The PDK used here is IHP SG13G2 with a modified .lib file: the timing, capacitance and power values were changed, while the .lef, .gds and wire RC files are unchanged. All results below are for the modified .lib, and differ from what the original PDK gives.

<file path="config.mk">
export PLATFORM = ihp-sg13g2
export DESIGN_NAME = rgbw_mult_scheduler
export DESIGN_NICKNAME = d
export VERILOG_FILES = /design/src/rtl/rgbw_pkg.sv /design/src/rtl/rgbw_rr_arbiter.sv /design/src/rtl/rgbw_mult_scheduler.sv
export SDC_FILE = /design/constraint.sdc
export NUM_CORES = 1
export LEC_CHECK = 0
export BUFFER_PORTS_ARGS = -buffer_cell sg13g2_buf_2
export CAP_MARGIN = 20
export CELL_PAD_IN_SITES_DETAIL_PLACEMENT = 1
export CELL_PAD_IN_SITES_GLOBAL_PLACEMENT = 2
export CORE_MARGIN = 25
export CORE_UTILIZATION = 34
export DETAILED_ROUTE_END_ITERATION = 8
export LIB_FILES = /design/modified/sg13g2_stdcell_typ_1p20V_25C.lib
export MAX_ROUTING_LAYER = Metal4
export PLACE_DENSITY = 0.91
export SKIP_LAST_GASP = 1
export SYNTH_ARGS = -nofsm -noshare
export SYNTH_HDL_FRONTEND = slang
export SYNTH_HIERARCHICAL = 1
export SYNTH_SLANG_ARGS = --single-unit
</file>
<file path="constraint.sdc">
create_clock -name clk -period 3.54 [get_ports clk]
set_input_delay 0.708 -clock clk [delete_from_list [all_inputs] [get_ports clk]]
set_output_delay 0.708 -clock clk [all_outputs]
set_load 0.03 [all_outputs]
</file>
<file path="src/rtl/rgbw_pkg.sv">
// rgbw_pkg: shared FSM encoding, channel indices and default operand width
// for the RGBW intensity-scaling multiply scheduler.
package rgbw_pkg;
  typedef enum logic [1:0] {ST_IDLE, ST_LOAD, ST_WAIT, ST_DONE} state_t;
  localparam int CH_RED     = 0;
  localparam int CH_GREEN   = 1;
  localparam int CH_BLUE    = 2;
  localparam int CH_WHITE   = 3;
  localparam int DEFAULT_DW = 8;
endpackage

</file>
<file path="src/rtl/rgbw_rr_arbiter.sv">
// rgbw_rr_arbiter: combinational round-robin pick, scanning upward from the
// requester just after the last one served and wrapping.
module rgbw_rr_arbiter #(
  parameter int N_REQ = 4,
  localparam int IW = N_REQ > 1 ? $clog2(N_REQ) : 1
) (
  input  logic [N_REQ-1:0] req,
  input  logic [IW-1:0]    last,
  output logic [IW-1:0]    gnt_id,
  output logic             gnt_vld
);
  logic [IW-1:0] idx;
  always_comb begin
    gnt_id = '0;
    gnt_vld = 1'b0;
    idx = '0;
    // Walk from the farthest candidate toward the nearest so the nearest set request wins
    for (int i = N_REQ; i >= 1; i--) begin
      idx = IW'((int'(last) + i) % N_REQ);
      if (req[idx]) begin
        gnt_id = idx;
        gnt_vld = 1'b1;
      end
    end
  end
endmodule

</file>
<file path="src/rtl/rgbw_mult_scheduler.sv">
// rgbw_mult_scheduler: shares one handshaked 8x8 multiplier between the RGBW
// scaling requesters, round-robin, one multiply in flight, with a ready watchdog.
module rgbw_mult_scheduler
  import rgbw_pkg::*;
#(
  parameter int N_REQ   = 4,
  parameter int DW      = DEFAULT_DW,
  parameter int TIMEOUT = 63,
  localparam int IW = N_REQ > 1 ? $clog2(N_REQ) : 1
) (
  input  logic                clk,
  input  logic                reset,
  input  logic [N_REQ-1:0]    req,
  input  logic [N_REQ*DW-1:0] op_a,
  input  logic [N_REQ*DW-1:0] op_b,
  output logic [N_REQ-1:0]    ack,
  output logic [2*DW-1:0]     res,
  output logic                err,
  output logic                busy,
  output logic [IW-1:0]       grant_id,
  output logic                mult_ld,
  output logic [DW-1:0]       mult_a,
  output logic [DW-1:0]       mult_b,
  input  logic                mult_rdy,
  input  logic [2*DW-1:0]     mult_res
);
  localparam int CW = TIMEOUT > 0 ? $clog2(TIMEOUT + 1) : 1;
  state_t state, nxt;
  logic [IW-1:0] last, gnt_id;
  logic gnt_vld, armed, hit, abort;
  logic [CW-1:0] cnt;

  rgbw_rr_arbiter #(.N_REQ(N_REQ)) u_arb (
    .req(req),
    .last(last),
    .gnt_id(gnt_id),
    .gnt_vld(gnt_vld)
  );

  // armed is low only in the first WAIT cycle, where a ready left over from the prior op is ignored
  always_comb begin
    hit = state == ST_WAIT && armed && mult_rdy;
    abort = TIMEOUT != 0 && state == ST_WAIT && armed && !mult_rdy && cnt == CW'(TIMEOUT - 1);
    nxt = state == ST_IDLE ? (gnt_vld ? ST_LOAD : ST_IDLE)
        : state == ST_LOAD ? ST_WAIT
        : state == ST_WAIT ? (hit ? ST_DONE : abort ? ST_IDLE : ST_WAIT)
        : ST_IDLE;
    busy = state != ST_IDLE;
    mult_ld = state == ST_LOAD;
    ack = state == ST_DONE && req[grant_id] ? N_REQ'(1) << grant_id : '0;
  end

  always_ff @(posedge clk or posedge reset) begin
    if (reset) begin
      state <= ST_IDLE;
      last <= IW'(N_REQ - 1);
      grant_id <= '0;
      mult_a <= '0;
      mult_b <= '0;
      res <= '0;
      err <= 1'b0;
      cnt <= '0;
      armed <= 1'b0;
    end else begin
      state <= nxt;
      err <= abort;
      if (state == ST_IDLE && gnt_vld) begin
        grant_id <= gnt_id;
        mult_a <= op_a[gnt_id*DW +: DW];
        mult_b <= op_b[gnt_id*DW +: DW];
      end
      if (state == ST_LOAD) begin
        cnt <= '0;
        armed <= 1'b0;
      end
      if (state == ST_WAIT) begin
        armed <= 1'b1;
        if (armed && !mult_rdy && !(&cnt)) cnt <= cnt + CW'(1);
      end
      if (hit) res <= mult_res;
      if (abort || state == ST_DONE) last <= grant_id;
    end
  end
endmodule
</file>
<file path="ihp-sg13g2_excerpts/config.mk">
# Excerpt of ihp-sg13g2/config.mk
# A value set with ?= is a default, which the design's own settings replace.
export DONT_USE_CELLS += \
sg13g2_lgcp_1 \
sg13g2_sighold \
sg13g2_slgcp_1 \
sg13g2_dfrbp_2
export CORE_MARGIN ?= 17.5
export PLACE_DENSITY ?= 0.65
export MIN_ROUTING_LAYER    ?= Metal2
export MAX_ROUTING_LAYER    ?= Metal5
</file>
<file path="ihp-sg13g2_excerpts/tech.lef">
# Excerpt of ihp-sg13g2/lef/sg13g2_tech.lef
LAYER Metal2
  TYPE ROUTING ;
  DIRECTION VERTICAL ;
  PITCH 0.48 ;
  WIDTH 0.20 ;
END Metal2
LAYER Metal3
  TYPE ROUTING ;
  DIRECTION HORIZONTAL ;
  PITCH 0.42 ;
  WIDTH 0.20 ;
END Metal3
LAYER Metal4
  TYPE ROUTING ;
  DIRECTION VERTICAL ;
  PITCH 0.48 ;
  WIDTH 0.20 ;
END Metal4
LAYER Metal5
  TYPE ROUTING ;
  DIRECTION HORIZONTAL ;
  PITCH 0.42 ;
  WIDTH 0.20 ;
END Metal5
# Excerpt of ihp-sg13g2/lef/sg13g2_stdcell.lef
SITE CoreSite
  CLASS CORE ;
  SIZE 0.48 BY 3.78 ;
END CoreSite
</file>
<file path="ihp-sg13g2_excerpts/setRC.tcl">
# Excerpt of ihp-sg13g2/setRC.tcl
# kohm/um and pF/um, for estimates until the routed wires are extracted.
set_layer_rc -layer Metal2 -resistance 2.53519E-03 -capacitance 1.69121E-04
set_layer_rc -layer Metal3 -resistance 1.54329E-03 -capacitance 1.82832E-04
set_layer_rc -layer Metal4 -resistance 6.31424E-04 -capacitance 1.66454E-04
set_layer_rc -layer Metal5 -resistance 6.84051E-04 -capacitance 8.57431E-05
set_wire_rc -signal -resistance 2.07259E-03 -capacitance 1.73072E-04
set_wire_rc -clock -resistance 2.48603E-03 -capacitance 1.44812E-04
</file>
<file path="ihp-sg13g2_excerpts/modified/cells.lib">
/* modified .lib: these are not the original PDK's values */
/* Excerpt of the modified library that the flow read. Cells: for some kinds of gate, the type with
   the most instances after synthesis of the first run. Some cells of the worst setup path after
   layout of the first run are included. Delay tables are given for some arcs of that path, cut to
   the rows and columns near its slews and loads. Of an arc's conditions, only those that set its
   delay on the path are kept. The other tables are samples, cut to their first index points. Other
   cells, attributes and tables are omitted. */
/* /design/modified/sg13g2_stdcell_typ_1p20V_25C.lib (modified) */
library (sg13g2_stdcell_typ_1p20V_25C) {
  delay_model : table_lookup;
  capacitive_load_unit (1,pf);
  leakage_power_unit : "1pW";
  time_unit : "1ns";
  voltage_unit : "1V";
  nom_voltage : 1.2;
  power_lut_template (POWER_7x7ds1) {
    variable_1 : input_transition_time;
    variable_2 : total_output_net_capacitance;
  }
  lu_table_template (TIMING_DELAY_7x7ds1) {
    variable_1 : input_net_transition;
    variable_2 : total_output_net_capacitance;
  }
  power_lut_template (passive_POWER_7x1ds1) {
    variable_1 : input_transition_time;
  }
  cell (sg13g2_a21oi_1) {
    area : 9.072;
    cell_leakage_power : 117.911;
    pin (Y) {
      direction : "output";
      function : "!((A1*A2)+B1)";
      max_capacitance : 0.3;
      timing () {
        related_pin : "B1";
        timing_sense : negative_unate;
        timing_type : combinational;
        when : "(A1 * !A2)";
        cell_fall (TIMING_DELAY_7x7ds1) {
          index_1 ("0.0186, 0.0966");
          index_2 ("0.001, 0.0234");
          values ( \
            "0.020035, 0.0669178", \
            "0.0396436, 0.108471" \
          );
        }
      }
    }
    pin (A1) {
      direction : "input";
      capacitance : 0.00313448;
      rise_capacitance : 0.00310536;
      fall_capacitance : 0.0031636;
    }
    pin (A2) {
      direction : "input";
      capacitance : 0.00317147;
      rise_capacitance : 0.00321965;
      fall_capacitance : 0.00312329;
    }
    pin (B1) {
      direction : "input";
      capacitance : 0.00299342;
      rise_capacitance : 0.00306675;
      fall_capacitance : 0.0029201;
    }
  }
  cell (sg13g2_and3_1) {
    area : 12.7008;
    cell_leakage_power : 167.195;
    pin (X) {
      direction : "output";
      function : "(A*B*C)";
      max_capacitance : 0.3;
      timing () {
        related_pin : "A";
        timing_sense : positive_unate;
        timing_type : combinational;
        cell_rise (TIMING_DELAY_7x7ds1) {
          index_1 ("0.0186, 0.0966, 0.174");
          index_2 ("0.001, 0.0234");
          values ( \
            "0.0818094, 0.150612", \
            "0.110747, 0.180014", \
            "0.131813, 0.202477" \
          );
        }
      }
    }
    pin (A) {
      direction : "input";
      capacitance : 0.00205393;
      rise_capacitance : 0.00204817;
      fall_capacitance : 0.00205969;
    }
    pin (B) {
      direction : "input";
      capacitance : 0.00203667;
      rise_capacitance : 0.00207079;
      fall_capacitance : 0.00200255;
    }
    pin (C) {
      direction : "input";
      capacitance : 0.00204321;
      rise_capacitance : 0.00208705;
      fall_capacitance : 0.00199936;
    }
  }
  cell (sg13g2_buf_2) {
    area : 9.072;
    pin (X) {
      direction : "output";
      function : "A";
      max_capacitance : 0.6;
      timing () {
        related_pin : "A";
        timing_sense : positive_unate;
        timing_type : combinational;
        cell_rise (TIMING_DELAY_7x7ds1) {
          index_1 ("0.0186, 0.0966, 0.174, 0.3294, 0.6408");
          index_2 ("0.001, 0.0468, 0.078, 0.1296");
          values ( \
            "0.045976, 0.103486, 0.139373, 0.198373", \
            "0.0766769, 0.135073, 0.170921, 0.22988", \
            "0.0965411, 0.156152, 0.192055, 0.251086", \
            "0.125289, 0.188368, 0.223686, 0.282374", \
            "0.164768, 0.235954, 0.270902, 0.329003" \
          );
        }
      }
    }
    pin (A) {
      direction : "input";
      capacitance : 0.00201683;
      rise_capacitance : 0.00205051;
      fall_capacitance : 0.00198315;
    }
  }
  cell (sg13g2_buf_8) {
    area : 23.5872;
    cell_leakage_power : 900.497;
    pin (X) {
      direction : "output";
      function : "A";
      max_capacitance : 2.4;
    }
    pin (A) {
      direction : "input";
      capacitance : 0.00659565;
      rise_capacitance : 0.00670581;
      fall_capacitance : 0.00648549;
    }
  }
  cell (sg13g2_dfrbpq_1) {
    area : 48.9888;
    cell_leakage_power : 719.828;
    pin (Q) {
      direction : "output";
      function : "IQ";
      max_capacitance : 0.3;
      timing () {
        related_pin : "CLK";
        timing_sense : non_unate;
        timing_type : rising_edge;
        cell_rise (TIMING_DELAY_7x7ds1) {
          index_1 ("0.0186, 0.0966");
          index_2 ("0.001, 0.0234, 0.039");
          values ( \
            "0.157875, 0.223772, 0.267521", \
            "0.195822, 0.262299, 0.306165" \
          );
        }
      }
    }
    pin (CLK) {
      direction : "input";
      capacitance : 0.0025758;
      rise_capacitance : 0.0027615;
      fall_capacitance : 0.00235916;
      internal_power () {
        rise_power (passive_POWER_7x1ds1) {
          index_1 ("0.0186, 0.0966");
          values ( \
            "0.00883744, 0.0085284" \
          );
        }
      }
    }
    pin (D) {
      direction : "input";
      capacitance : 0.00132025;
      rise_capacitance : 0.00131086;
      fall_capacitance : 0.00132964;
    }
    pin (RESET_B) {
      direction : "input";
      capacitance : 0.00473059;
      rise_capacitance : 0.00473983;
      fall_capacitance : 0.00472289;
    }
    ff (IQ,IQN) {
      clear : "RESET_B'";
      clocked_on : "CLK";
      next_state : "D";
    }
  }
  cell (sg13g2_inv_1) {
    area : 5.4432;
    cell_leakage_power : 64.2633;
    pin (Y) {
      direction : "output";
      function : "!(A)";
      max_capacitance : 0.3;
      timing () {
        related_pin : "A";
        timing_sense : negative_unate;
        timing_type : combinational;
        cell_rise (TIMING_DELAY_7x7ds1) {
          index_1 ("0.0186, 0.0966, 0.174");
          index_2 ("0.001, 0.0234, 0.039");
          values ( \
            "0.0113106, 0.0466933, 0.0704754", \
            "0.0219084, 0.0700585, 0.0947881", \
            "0.0272026, 0.0885665, 0.11618" \
          );
        }
      }
      internal_power () {
        related_pin : "A";
        rise_power (POWER_7x7ds1) {
          index_1 ("0.0186, 0.0966, 0.174");
          index_2 ("0.001, 0.0234");
          values ( \
            "0.00115396, 0.00148392", \
            "0.00115362, 0.00130025", \
            "0.00129306, 0.00125791" \
          );
        }
      }
    }
    pin (A) {
      direction : "input";
      capacitance : 0.00306817;
      rise_capacitance : 0.00312354;
      fall_capacitance : 0.00301281;
    }
  }
  cell (sg13g2_mux2_1) {
    area : 18.144;
    cell_leakage_power : 384.289;
    pin (X) {
      direction : "output";
      function : "(!S*A0)+(S*A1)";
      max_capacitance : 0.3;
      timing () {
        related_pin : "A0";
        timing_sense : positive_unate;
        timing_type : combinational;
        cell_fall (TIMING_DELAY_7x7ds1) {
          index_1 ("0.0186, 0.0966");
          index_2 ("0.001, 0.0234, 0.039");
          values ( \
            "0.0787202, 0.139009, 0.169365", \
            "0.104314, 0.165486, 0.195994" \
          );
        }
      }
      internal_power () {
        related_pin : "S";
        rise_power (POWER_7x7ds1) {
          index_1 ("0.0186, 0.0966");
          index_2 ("0.001, 0.0234");
          values ( \
            "0.00934907, 0.00974109", \
            "0.00925499, 0.00962713" \
          );
        }
      }
    }
    pin (A0) {
      direction : "input";
      capacitance : 0.00278055;
      rise_capacitance : 0.00282301;
      fall_capacitance : 0.00273808;
    }
    pin (A1) {
      direction : "input";
      capacitance : 0.00288461;
      rise_capacitance : 0.0029269;
      fall_capacitance : 0.00284232;
    }
    pin (S) {
      direction : "input";
      capacitance : 0.00505031;
      rise_capacitance : 0.00509659;
      fall_capacitance : 0.00500403;
    }
  }
  cell (sg13g2_nand2_1) {
    area : 7.2576;
    cell_leakage_power : 107.244;
    pin (Y) {
      direction : "output";
      function : "!(A*B)";
      max_capacitance : 0.3;
      timing () {
        related_pin : "A";
        timing_sense : negative_unate;
        timing_type : combinational;
        cell_rise (TIMING_DELAY_7x7ds1) {
          index_1 ("0.0186, 0.0966");
          index_2 ("0.001, 0.0234, 0.039");
          values ( \
            "0.0195375, 0.0746999, 0.111883", \
            "0.0375868, 0.111381, 0.14989" \
          );
        }
      }
    }
    pin (A) {
      direction : "input";
      capacitance : 0.00265506;
      rise_capacitance : 0.00269343;
      fall_capacitance : 0.00261668;
    }
    pin (B) {
      direction : "input";
      capacitance : 0.00273987;
      rise_capacitance : 0.00284835;
      fall_capacitance : 0.00263138;
    }
  }
  cell (sg13g2_nor2b_1) {
    area : 9.072;
    pin (Y) {
      direction : "output";
      function : "!(A+!B_N)";
      max_capacitance : 0.3;
      timing () {
        related_pin : "B_N";
        timing_sense : positive_unate;
        timing_type : combinational;
        cell_rise (TIMING_DELAY_7x7ds1) {
          index_1 ("0.0186, 0.0966");
          index_2 ("0.001, 0.0234");
          values ( \
            "0.0682961, 0.193039", \
            "0.100158, 0.225136" \
          );
        }
      }
    }
    pin (A) {
      direction : "input";
      capacitance : 0.00222184;
      rise_capacitance : 0.00227801;
      fall_capacitance : 0.00216568;
    }
    pin (B_N) {
      direction : "input";
      capacitance : 0.00172211;
      rise_capacitance : 0.00174506;
      fall_capacitance : 0.00169916;
    }
  }
  cell (sg13g2_nor3_1) {
    area : 9.072;
    cell_leakage_power : 108.396;
    pin (Y) {
      direction : "output";
      function : "!(A+B+C)";
      max_capacitance : 0.3;
    }
    pin (A) {
      direction : "input";
      capacitance : 0.00228834;
      rise_capacitance : 0.0022573;
      fall_capacitance : 0.00231938;
    }
    pin (B) {
      direction : "input";
      capacitance : 0.00229692;
      rise_capacitance : 0.00228961;
      fall_capacitance : 0.00230423;
    }
    pin (C) {
      direction : "input";
      capacitance : 0.00220306;
      rise_capacitance : 0.0022619;
      fall_capacitance : 0.00214422;
    }
  }
  cell (sg13g2_o21ai_1) {
    area : 9.072;
    cell_leakage_power : 208.956;
    pin (Y) {
      direction : "output";
      function : "!((A1+A2)*B1)";
      max_capacitance : 0.3;
      timing () {
        related_pin : "A2";
        timing_sense : negative_unate;
        timing_type : combinational;
        cell_rise (TIMING_DELAY_7x7ds1) {
          index_1 ("0.0186, 0.0966");
          index_2 ("0.0234, 0.039, 0.0648");
          values ( \
            "0.216364, 0.323736, 0.501108", \
            "0.251992, 0.359716, 0.537206" \
          );
        }
      }
    }
    pin (A1) {
      direction : "input";
      capacitance : 0.00340527;
      rise_capacitance : 0.00349882;
      fall_capacitance : 0.00331171;
    }
    pin (A2) {
      direction : "input";
      capacitance : 0.00337401;
      rise_capacitance : 0.00356282;
      fall_capacitance : 0.0031852;
    }
    pin (B1) {
      direction : "input";
      capacitance : 0.00324173;
      rise_capacitance : 0.00333262;
      fall_capacitance : 0.00315084;
    }
  }
  cell (sg13g2_or4_1) {
    area : 14.5152;
    cell_leakage_power : 244.495;
    pin (X) {
      direction : "output";
      function : "(A+B+C+D)";
      max_capacitance : 0.3;
      timing () {
        related_pin : "A";
        timing_sense : positive_unate;
        timing_type : combinational;
        cell_rise (TIMING_DELAY_7x7ds1) {
          index_1 ("0.0186, 0.0966, 0.174");
          index_2 ("0.001, 0.0234, 0.039");
          values ( \
            "0.0533645, 0.108381, 0.143287", \
            "0.0873977, 0.142293, 0.177211", \
            "0.110915, 0.166786, 0.201577" \
          );
        }
      }
    }
    pin (A) {
      direction : "input";
      capacitance : 0.00212204;
      rise_capacitance : 0.00213284;
      fall_capacitance : 0.00211124;
    }
    pin (B) {
      direction : "input";
      capacitance : 0.00204766;
      rise_capacitance : 0.00207645;
      fall_capacitance : 0.00201889;
    }
    pin (C) {
      direction : "input";
      capacitance : 0.0020208;
      rise_capacitance : 0.0020626;
      fall_capacitance : 0.001979;
    }
    pin (D) {
      direction : "input";
      capacitance : 0.00195348;
      rise_capacitance : 0.00203899;
      fall_capacitance : 0.00186797;
    }
  }
}
</file>
# results with the modified .lib
# The excerpt's cells in the synthesized netlist of the first run

Instances and area:

| cell                          | count | total area (um^2) |
|---|---|---|
| dfrbpq_1                      | 46    | 2,253.5 |
| mux2_1                        | 37    | 671.3 |
| inv_1                         | 17    | 92.5 |
| nand2_1                       | 8     | 58.1 |
| o21ai_1                       | 7     | 63.5 |
| a21oi_1                       | 6     | 54.4 |
| nor3_1                        | 6     | 54.4 |
| nor2b_1                       | 4     | 36.3 |
| buf_8                         | 3     | 70.8 |
| buf_2                         | 3     | 27.2 |
| and3_1                        | 2     | 25.4 |
| or4_1                         | 1     | 14.5 |
| types not in the excerpt (15) | 44    | 898.0 |
| all cells                     | 184   | 4,320.0 |

# Cell delays on the worst setup path of the routed design of the first run

Loads are pin plus wire capacitance. Wire resistance can move a delay away from a plain table lookup.

Kind: input-to-reg
Arrival at the input port: 0.7080 ns

Arc by arc:

| cell    | arc    | edge in and out | wire delay to the input (ns) | slew at the input (ns) | load (pF) | arc delay (ns) |
|---|---|---|---|---|---|---|
| buf_2   | A->X   | rise->rise      | 0.0000                       | 0.0001                 | 0.0242    | 0.0674 |
| nor2b_1 | B_N->Y | rise->rise      | 0.0006                       | 0.0478                 | 0.0103    | 0.1319 |
| a21oi_1 | B1->Y  | rise->fall      | 0.0000                       | 0.0963                 | 0.0041    | 0.0490 |
| o21ai_1 | A2->Y  | fall->rise      | 0.0000                       | 0.0427                 | 0.0612    | 0.4871 |
| buf_2   | A->X   | rise->rise      | 0.0006                       | 0.6156                 | 0.0922    | 0.2824 |
| mux4_1  | S0->X  | rise->fall      | 0.0013                       | 0.1609                 | 0.0070    | 0.2244 |
| mux2_1  | A0->X  | fall->fall      | 0.0001                       | 0.0407                 | 0.0057    | 0.0986 |

Data arrival time: 2.0515 ns
Required time: 3.5984 ns
Slack: 1.5469 ns

# results with the modified .lib
==> results of run 1 <==
==> synthesized netlist by cell type <==
library cell  number
dfrbpq_1          46
mux2_1            37
inv_1             17
mux4_1            16
nand2_1            8
o21ai_1            7
a21oi_1            6
nor3_1             6
nor2_1             4
nor2b_1            4
a22oi_1            3
buf_1              3
buf_2              3
buf_8              3
nand3_1            3
nor4_1             3
and3_1             2
nand2b_1           2
nand3b_1           2
nand4_1            2
a21o_1             1
buf_4              1
nor2_2             1
nor4_2             1
or2_1              1
or2_2              1
or4_1              1
==> cell type report <==
class / count / area [µm²]
clock buffer: 11 / 160
fill: 819 / 6640
inverter: 17 / 92.5
multi-input combinational: 111 / 1840
sequential: 46 / 2250
timing repair buffer: 144 / 1280
==> logic make-up after synthesis <==
logic type,count (synthesis),share of synthesized area [%]
mux,53,29.7
simple gates,41,9.16
buf+inv,27,5.25
flops,46,52.2
compound gates,17,3.78
==> path summary, 6_finish.rpt <==
kind	to	cells past startpoint	start
worst max-delay path	mult_b[0]$_DFFE_PP0P_	7	req[3]
worst min-delay path	mult_a[0]$_DFFE_PP0P_	1	mult_a[0]$_DFFE_PP0P_
worst max register to register	mult_b[0]$_DFFE_PP0P_	7	last[1]$_DFFE_PP1P_
worst min register to register	mult_a[0]$_DFFE_PP0P_	1	mult_a[0]$_DFFE_PP0P_
max in group asynchronous	cnt[3]$_DFF_PP0_	4	reset
min in group asynchronous	res[0]$_DFFE_PP0P_	2	reset
==> flip-flops by register name, indices dropped and copies added (netlist names), 2 cells and up <==
register and flops:
grant_id 2, last 2, state 2, mult_a 8, mult_b 8, res 16
cnt 6
==> routing by layer <==
| metal | part of all wire (%) | wire length, µm | global-route usage (%) | vias to the layer above |
|---|---|---|---|---|
| Metal1 | - | - | - | 1015 |
| Metal2 | 48 | 5360 | 12.7 | 873 |
| Metal3 | 51 | 5740 | 10.3 | 20 |
| Metal4 | 0.80 | 89 | 0 | 0 |
| Metal5 | 0 | 0 | - | - |
==> power by group through the flow <==
| stage | Clock (µW) | Sequential [µW] | Combinational (µW) |
|---|---|---|---|
| after global routing | 227 | 937 | 1010 |
| after detailed placement | 0 | 921 | 958 |
| after floorplan | 0 | 1080 | 534 |
| after global placement | 0 | 914 | 941 |
| after CTS | 207 | 919 | 957 |
| final | 201 | 913 | 939 |
==> worst reg2reg max path, stage by stage (launching register included) <==
cell and delay [ps]:
dfrbpq_1 190, inv_1 50, nand2b_1 70, a21oi_1 60, o21ai_1 490, buf_2 280, mux4_1 230, mux2_1 100
==> stage by stage <==
| step | total power, µW | setup slack (ps) | instance area, µm² |
|---|---|---|---|
| 3_5_place_dp | 1880 | 1350 | 5460 |
| 3_3_place_gp | 1860 | 1460 | 5460 |
| 6_report | 2050 | 1550 | 5620 |
| 4_1_cts | 2080 | 1540 | 5620 |
| 5_1_grt | 2180 | 1460 | 5620 |
| 2_1_floorplan | 1610 | 1700 | 4320 |
==> flow_metrics.py, run 1 <==
metrics = {
    "pwr": {
        "leakagePower_uw": 0.734,
        "switching_power_uw": 657,
        "switching_share_pct": 32.0,
        "pwr-share-clk_pct": 9.8,
        "cell_internal_pwr_uw": 1400,
        "seq_power_share_pct": 44.5,
        "p_comb_share_pct": 45.7,
        "ir_drop_mv": 2.33,
        "power.density_mw_per_mm2": 365,
    },
    "layout": {
        "final_common_cell": "buf_2",
        "final_core_util_pct": 45.9,
        "layout-drive-gt1-share_pct": 43.2,
        "fin_nets": 416,
        "antenna_cells": 0,
        "layout_common_cells": "128 x buf_2, 46 x dfrbpq_1, 37 x mux2_1, 17 x inv_1",
        "final_cells": 329,
        "synthToLayoutAreaGrowth_pct": 30.2,
    },
    "setup_path": {
        "path_buf_inv": 2,
        "crit_top_cell": "buf_2",
        "cp.arrival_ps": 2050,
        "max_stage_delay_ps": 490,
        "critical_path_class": "in2reg",
        "crit_path_max_fanout": 8,
        "cpMaxStageDelayCell": "o21ai_1",
        "crit_path_end_kind": "register",
        "crit_chain": "buf_2 -> nor2b_1 -> a21oi_1 -> o21ai_1 -> buf_2 -> mux4_1 -> mux2_1",
        "ff2ff_setup_slack_ps": 1970,
        "crit_required_ps": 3600,
        "cp-start-kind": "input pin",
        "crit_family": "compound AO/OA/AOI/OAI gates",
    },
    "synth": {
        "synth_cell_type_count": 27,
        "yosys_register_bits": 46,
        "synth.area.top_cells": "dfrbpq_1 52%, mux2_1 16%, mux4_1 14%, inv_1 2.1%, buf_8 1.6%",
        "syn_avg_cell_area_um2": 23.5,
        "synth_top_area_share_pct": 52.2,
        "yosys.area.top_type": "dfrbpq_1",
        "yosysWarnings": 4,
        "synth_cells": 184,
        "synth_nets": 271,
        "syn_area_mm2": 0.00432,
        "yosysSeqAreaShare_pct": 52.2,
    },
    "place": {
        "place_congestion": 0.778,
        "post-place-cells": 318,
        "dp_hpwl_um": 9590,
        "port_buffers": 127,
    },
    "timing": {
        "finClkSkew_ps": 3.25,
        "hold_violations": 0,
        "fin_crit_sh_pct": 56.3,
        "maxSlewViolCount": 0,
        "hold_slack_ps": 295,
        "final-setup-viol-count": 0,
        "fin_tns_setup_ps": 0,
        "rsz0062_at_grt": "no",
        "fmax_mhz": 502,
        "fin_crit_ps": 1990,
        "drv_fanout": 0,
        "worst_pin_slew_ps": 616,
        "slew_headroom_pct": 75.4,
    },
    "clocking": {
        "cts_buffer_depth": 2,
        "ctsRootBufferMaster": "buf_4",
        "h-tree-depth": 3,
        "clkSinkCount": 46,
        "postCtsSetupRepairBufs": 0,
        "cts_buffers": 9,
        "cts_resized": 0,
        "cts_hold_buf": 0,
        "clock_latency_ps": 170,
        "tritoncts": "done",
        "clk_pin_slew_worst_paths_ps": 40,
    },
    "floorplan": {
        "die_y_um": 163,
        "io_pins": 128,
        "dieArea_mm2": 0.0265,
        "die_w_um": 163,
        "nWellTaps": 0,
        "core_region_area_mm2": 0.0123,
        "row_count": 29,
        "start_util_pct": 35.2,
    },
    "global_routing": {
        "grt_pass1_vias": 2220,
        "track_usage_pct": 7.89,
        "grt-ovfl-total": 0,
        "antenna_found_initial": 0,
        "grt_max_degree": 9,
        "grt_pass1_wl_um": 16100,
    },
    "detailed_routing": {
        "wl_um": 11200,
        "dr.pass1.iters": 4,
        "drcViolationCount": 0,
        "vias_per_cell": 5.80,
        "wl_per_cell_um": 34.0,
        "postRouteAntennaNets": 0,
        "via_count": 1908,
        "drt_iter0_drc": 142,
    },
    "run": {
        "maxCapViolCount": 0,
    },
    "status": {
        "outcome": "completed",
    },
    "hold_path": {
        "holdCritPathClass": "reg2reg",
    },
}
Note: power is estimated with default switching activity, not from simulation.
==> inputs of run 2 (changes only) <==
Settings changed: CORE_UTILIZATION 34 to 28, PLACE_DENSITY 0.91 to 0.8.
Clock period 3.54 ns to 1.7 ns, I/O delays scaled along.
# results with the modified .lib
==> run 2 against run 1 <==
Worst setup slack got worse by 1100 ps. Clock-buffer cell count stayed put. Clock power is 110% higher. First-iteration DRC count is 36% lower. Critical path depth is 1 higher. Sequential power grew 110%. Non-clock buffer count rose by 3. Wire length grew 4.7%. Clock skew grew 0.55 ps. Sequential cell count stayed put. Cell area increased by 0.39%.
==> flow_metrics.py, run 2 (synthesized netlist as in run 1, its figures left out) <==
metrics = {
    "pwr": {
        "ir_drop_mv": 6.57,
        "cell_internal_pwr_uw": 2910,
        "power.density_mw_per_mm2": 760,
        "pwr-share-clk_pct": 9.9,
        "switching_power_uw": 1380,
        "seq_power_share_pct": 44.2,
        "leakagePower_uw": 1.04,
        "p_comb_share_pct": 45.9,
        "switching_share_pct": 32.2,
        "total_power_uw": 4290,
    },
    "setup_path": {
        "crit_chain": "buf_2 -> nor2b_1 -> a21oi_1 -> o21ai_1 -> buf_1 -> buf_1 -> mux4_1 -> mux2_1",
        "max_stage_delay_ps": 230,
        "ff2ff_setup_slack_ps": 440,
        "critical_path_class": "in2reg",
        "crit_required_ps": 1760,
        "cp-start-kind": "input pin",
        "crit_path_end_kind": "register",
        "regToRegEndpoint": "mult_a[1]$_DFFE_PP0P_",
        "rr_startpoint": "last[1]$_DFFE_PP1P_",
        "path_buf_inv": 3,
        "cp.arrival_ps": 1360,
        "reg2reg_depth": 8,
        "crit_top_cell": "buf_1",
        "crit_path_max_fanout": 6,
        "crit_family": "buffers and inverters",
        "cpMaxStageDelayCell": "mux4_1",
    },
    "timing": {
        "fmax_mhz": 770,
        "hold_slack_ps": 289,
        "slew_headroom_pct": 88.3,
        "final-setup-viol-count": 0,
        "finClkSkew_ps": 3.79,
        "drv_fanout": 0,
        "maxSlewViolCount": 0,
        "fin_tns_setup_ps": 0,
        "fin_crit_ps": 1300,
        "hold_violations": 0,
        "rsz0062_at_grt": "no",
        "fin_crit_sh_pct": 76.4,
        "worst_pin_slew_ps": 293,
        "worst_slack_ps": 402,
    },
    "layout": {
        "layout-drive-gt1-share_pct": 42.8,
        "fin_nets": 419,
        "largest_reg_flops": 16,
        "antenna_cells": 0,
        "synthToLayoutAreaGrowth_pct": 30.7,
        "top_register": "res",
        "final_common_cell": "buf_2",
        "layout_common_cells": "128 x buf_2, 46 x dfrbpq_1, 37 x mux2_1, 19 x buf_1, 17 x inv_1",
        "largest_registers": "res (16), mult_a (8), mult_b (8)",
        "num-fill-cells": 1031,
    },
    "detailed_routing": {
        "highest_layer": "Metal4",
        "wl_per_cell_um": 35.3,
        "metal2Wirelength_um": 5690,
        "wl_metal3_um": 6010,
        "via_count": 1876,
        "metal4_length_um": 5,
        "drcViolationCount": 0,
        "dr.pass1.iters": 4,
        "wl_um": 11700,
        "vias_per_cell": 5.65,
        "postRouteAntennaNets": 0,
        "drt_iter0_drc": 91,
    },
    "hold_path": {
        "holdPathStages": 2,
        "worstHoldStart": "armed$_DFFE_PP0P_",
        "holdCritPathClass": "reg2reg",
        "min_to": "armed$_DFFE_PP0P_",
    },
    "floorplan": {
        "start_util_pct": 29.0,
        "nWellTaps": 0,
        "die_w_um": 174,
        "dieArea_mm2": 0.0304,
        "io_pins": 128,
        "core_region_area_mm2": 0.0149,
        "row_count": 32,
        "die_y_um": 174,
    },
    "global_routing": {
        "grt_pass1_wl_um": 16900,
        "grt_pass1_vias": 2197,
        "track_usage_pct": 7.09,
        "grt_max_degree": 9,
        "antenna_found_initial": 0,
        "grt-ovfl-total": 0,
    },
    "place": {
        "port_buffers": 127,
        "place_congestion": 0.753,
        "dp_hpwl_um": 10000,
        "dpl_worst_slack_ps": 207,
    },
    "clocking": {
        "h-tree-depth": 3,
        "tritoncts": "done",
        "cts_buffer_depth": 2,
        "ctsRootBufferMaster": "buf_4",
        "clkSinkCount": 46,
        "cts_buffers": 9,
        "cts_hold_buf": 0,
        "clk_pin_slew_worst_paths_ps": 40,
        "clock_latency_ps": 180,
        "cts_resized": 0,
        "postCtsSetupRepairBufs": 0,
    },
    "run": {
        "maxCapViolCount": 0,
    },
    "status": {
        "outcome": "completed",
    },
}
-- run 2: final cells by class --
cell class | instances | area [µm²] | share of cell area (%)
Inverter | 17 | 92.5 | 1.64
Clock buffer | 11 | 160 | 2.83
Timing Repair Buffer | 147 | 1300 | 23.0
Sequential cell | 46 | 2250 | 39.9
Multi-Input combinational cell | 111 | 1840 | 32.6
-- run 2: how the worst max path moves through the flow --
stage	from	endpoint	slack, ps	depth (start not counted)
after CTS	req[3]	mult_a[1]$_DFFE_PP0P_	400	8
after global routing	state[0]$_DFF_PP0_	res[4]$_DFFE_PP0P_	310	4
final	req[3]	mult_a[1]$_DFFE_PP0P_	400	8
after global placement	req[3]	mult_a[0]$_DFFE_PP0P_	260	8
after floorplan	req[3]	mult_a[0]$_DFFE_PP0P_	450	7
after detailed placement	req[3]	mult_a[1]$_DFFE_PP0P_	210	8
-- run 2: stage by stage --
stage	util (%)	area (µm²)	cells
2_1_floorplan	-	4320	184
3_3_place_gp	36.8	5480	321
3_5_place_dp	36.8	5480	321
4_1_cts	37.8	5640	332
5_1_grt	37.8	5640	332
6_report	37.8	5640	332
-- run 2: worst min-delay path: cells and delay by family (launching register included) --
family / cells / cell delay [ps]
AO/OA/AOI/OAI: 1 / 40
buffers and inverters: 1 / 20
flip-flops: 1 / 190
-- run 2: routing by layer --
layer / global-route usage (%) / vias up
Metal1: - / 1021
Metal2: 11.0 / 853
Metal3: 9.59 / 2
Metal4: 0 / 0
Metal5: - / -
-- run 2: power groups by stage --
stage          logic, µW  clock network, µW  registers, µW
2_1_floorplan       1110                  0           2240
3_3_place_gp        1990                  0           1900
3_5_place_dp        2020                  0           1910
4_1_cts             2010                444           1910
5_1_grt             2120                478           1950
6_report            1970                425           1900
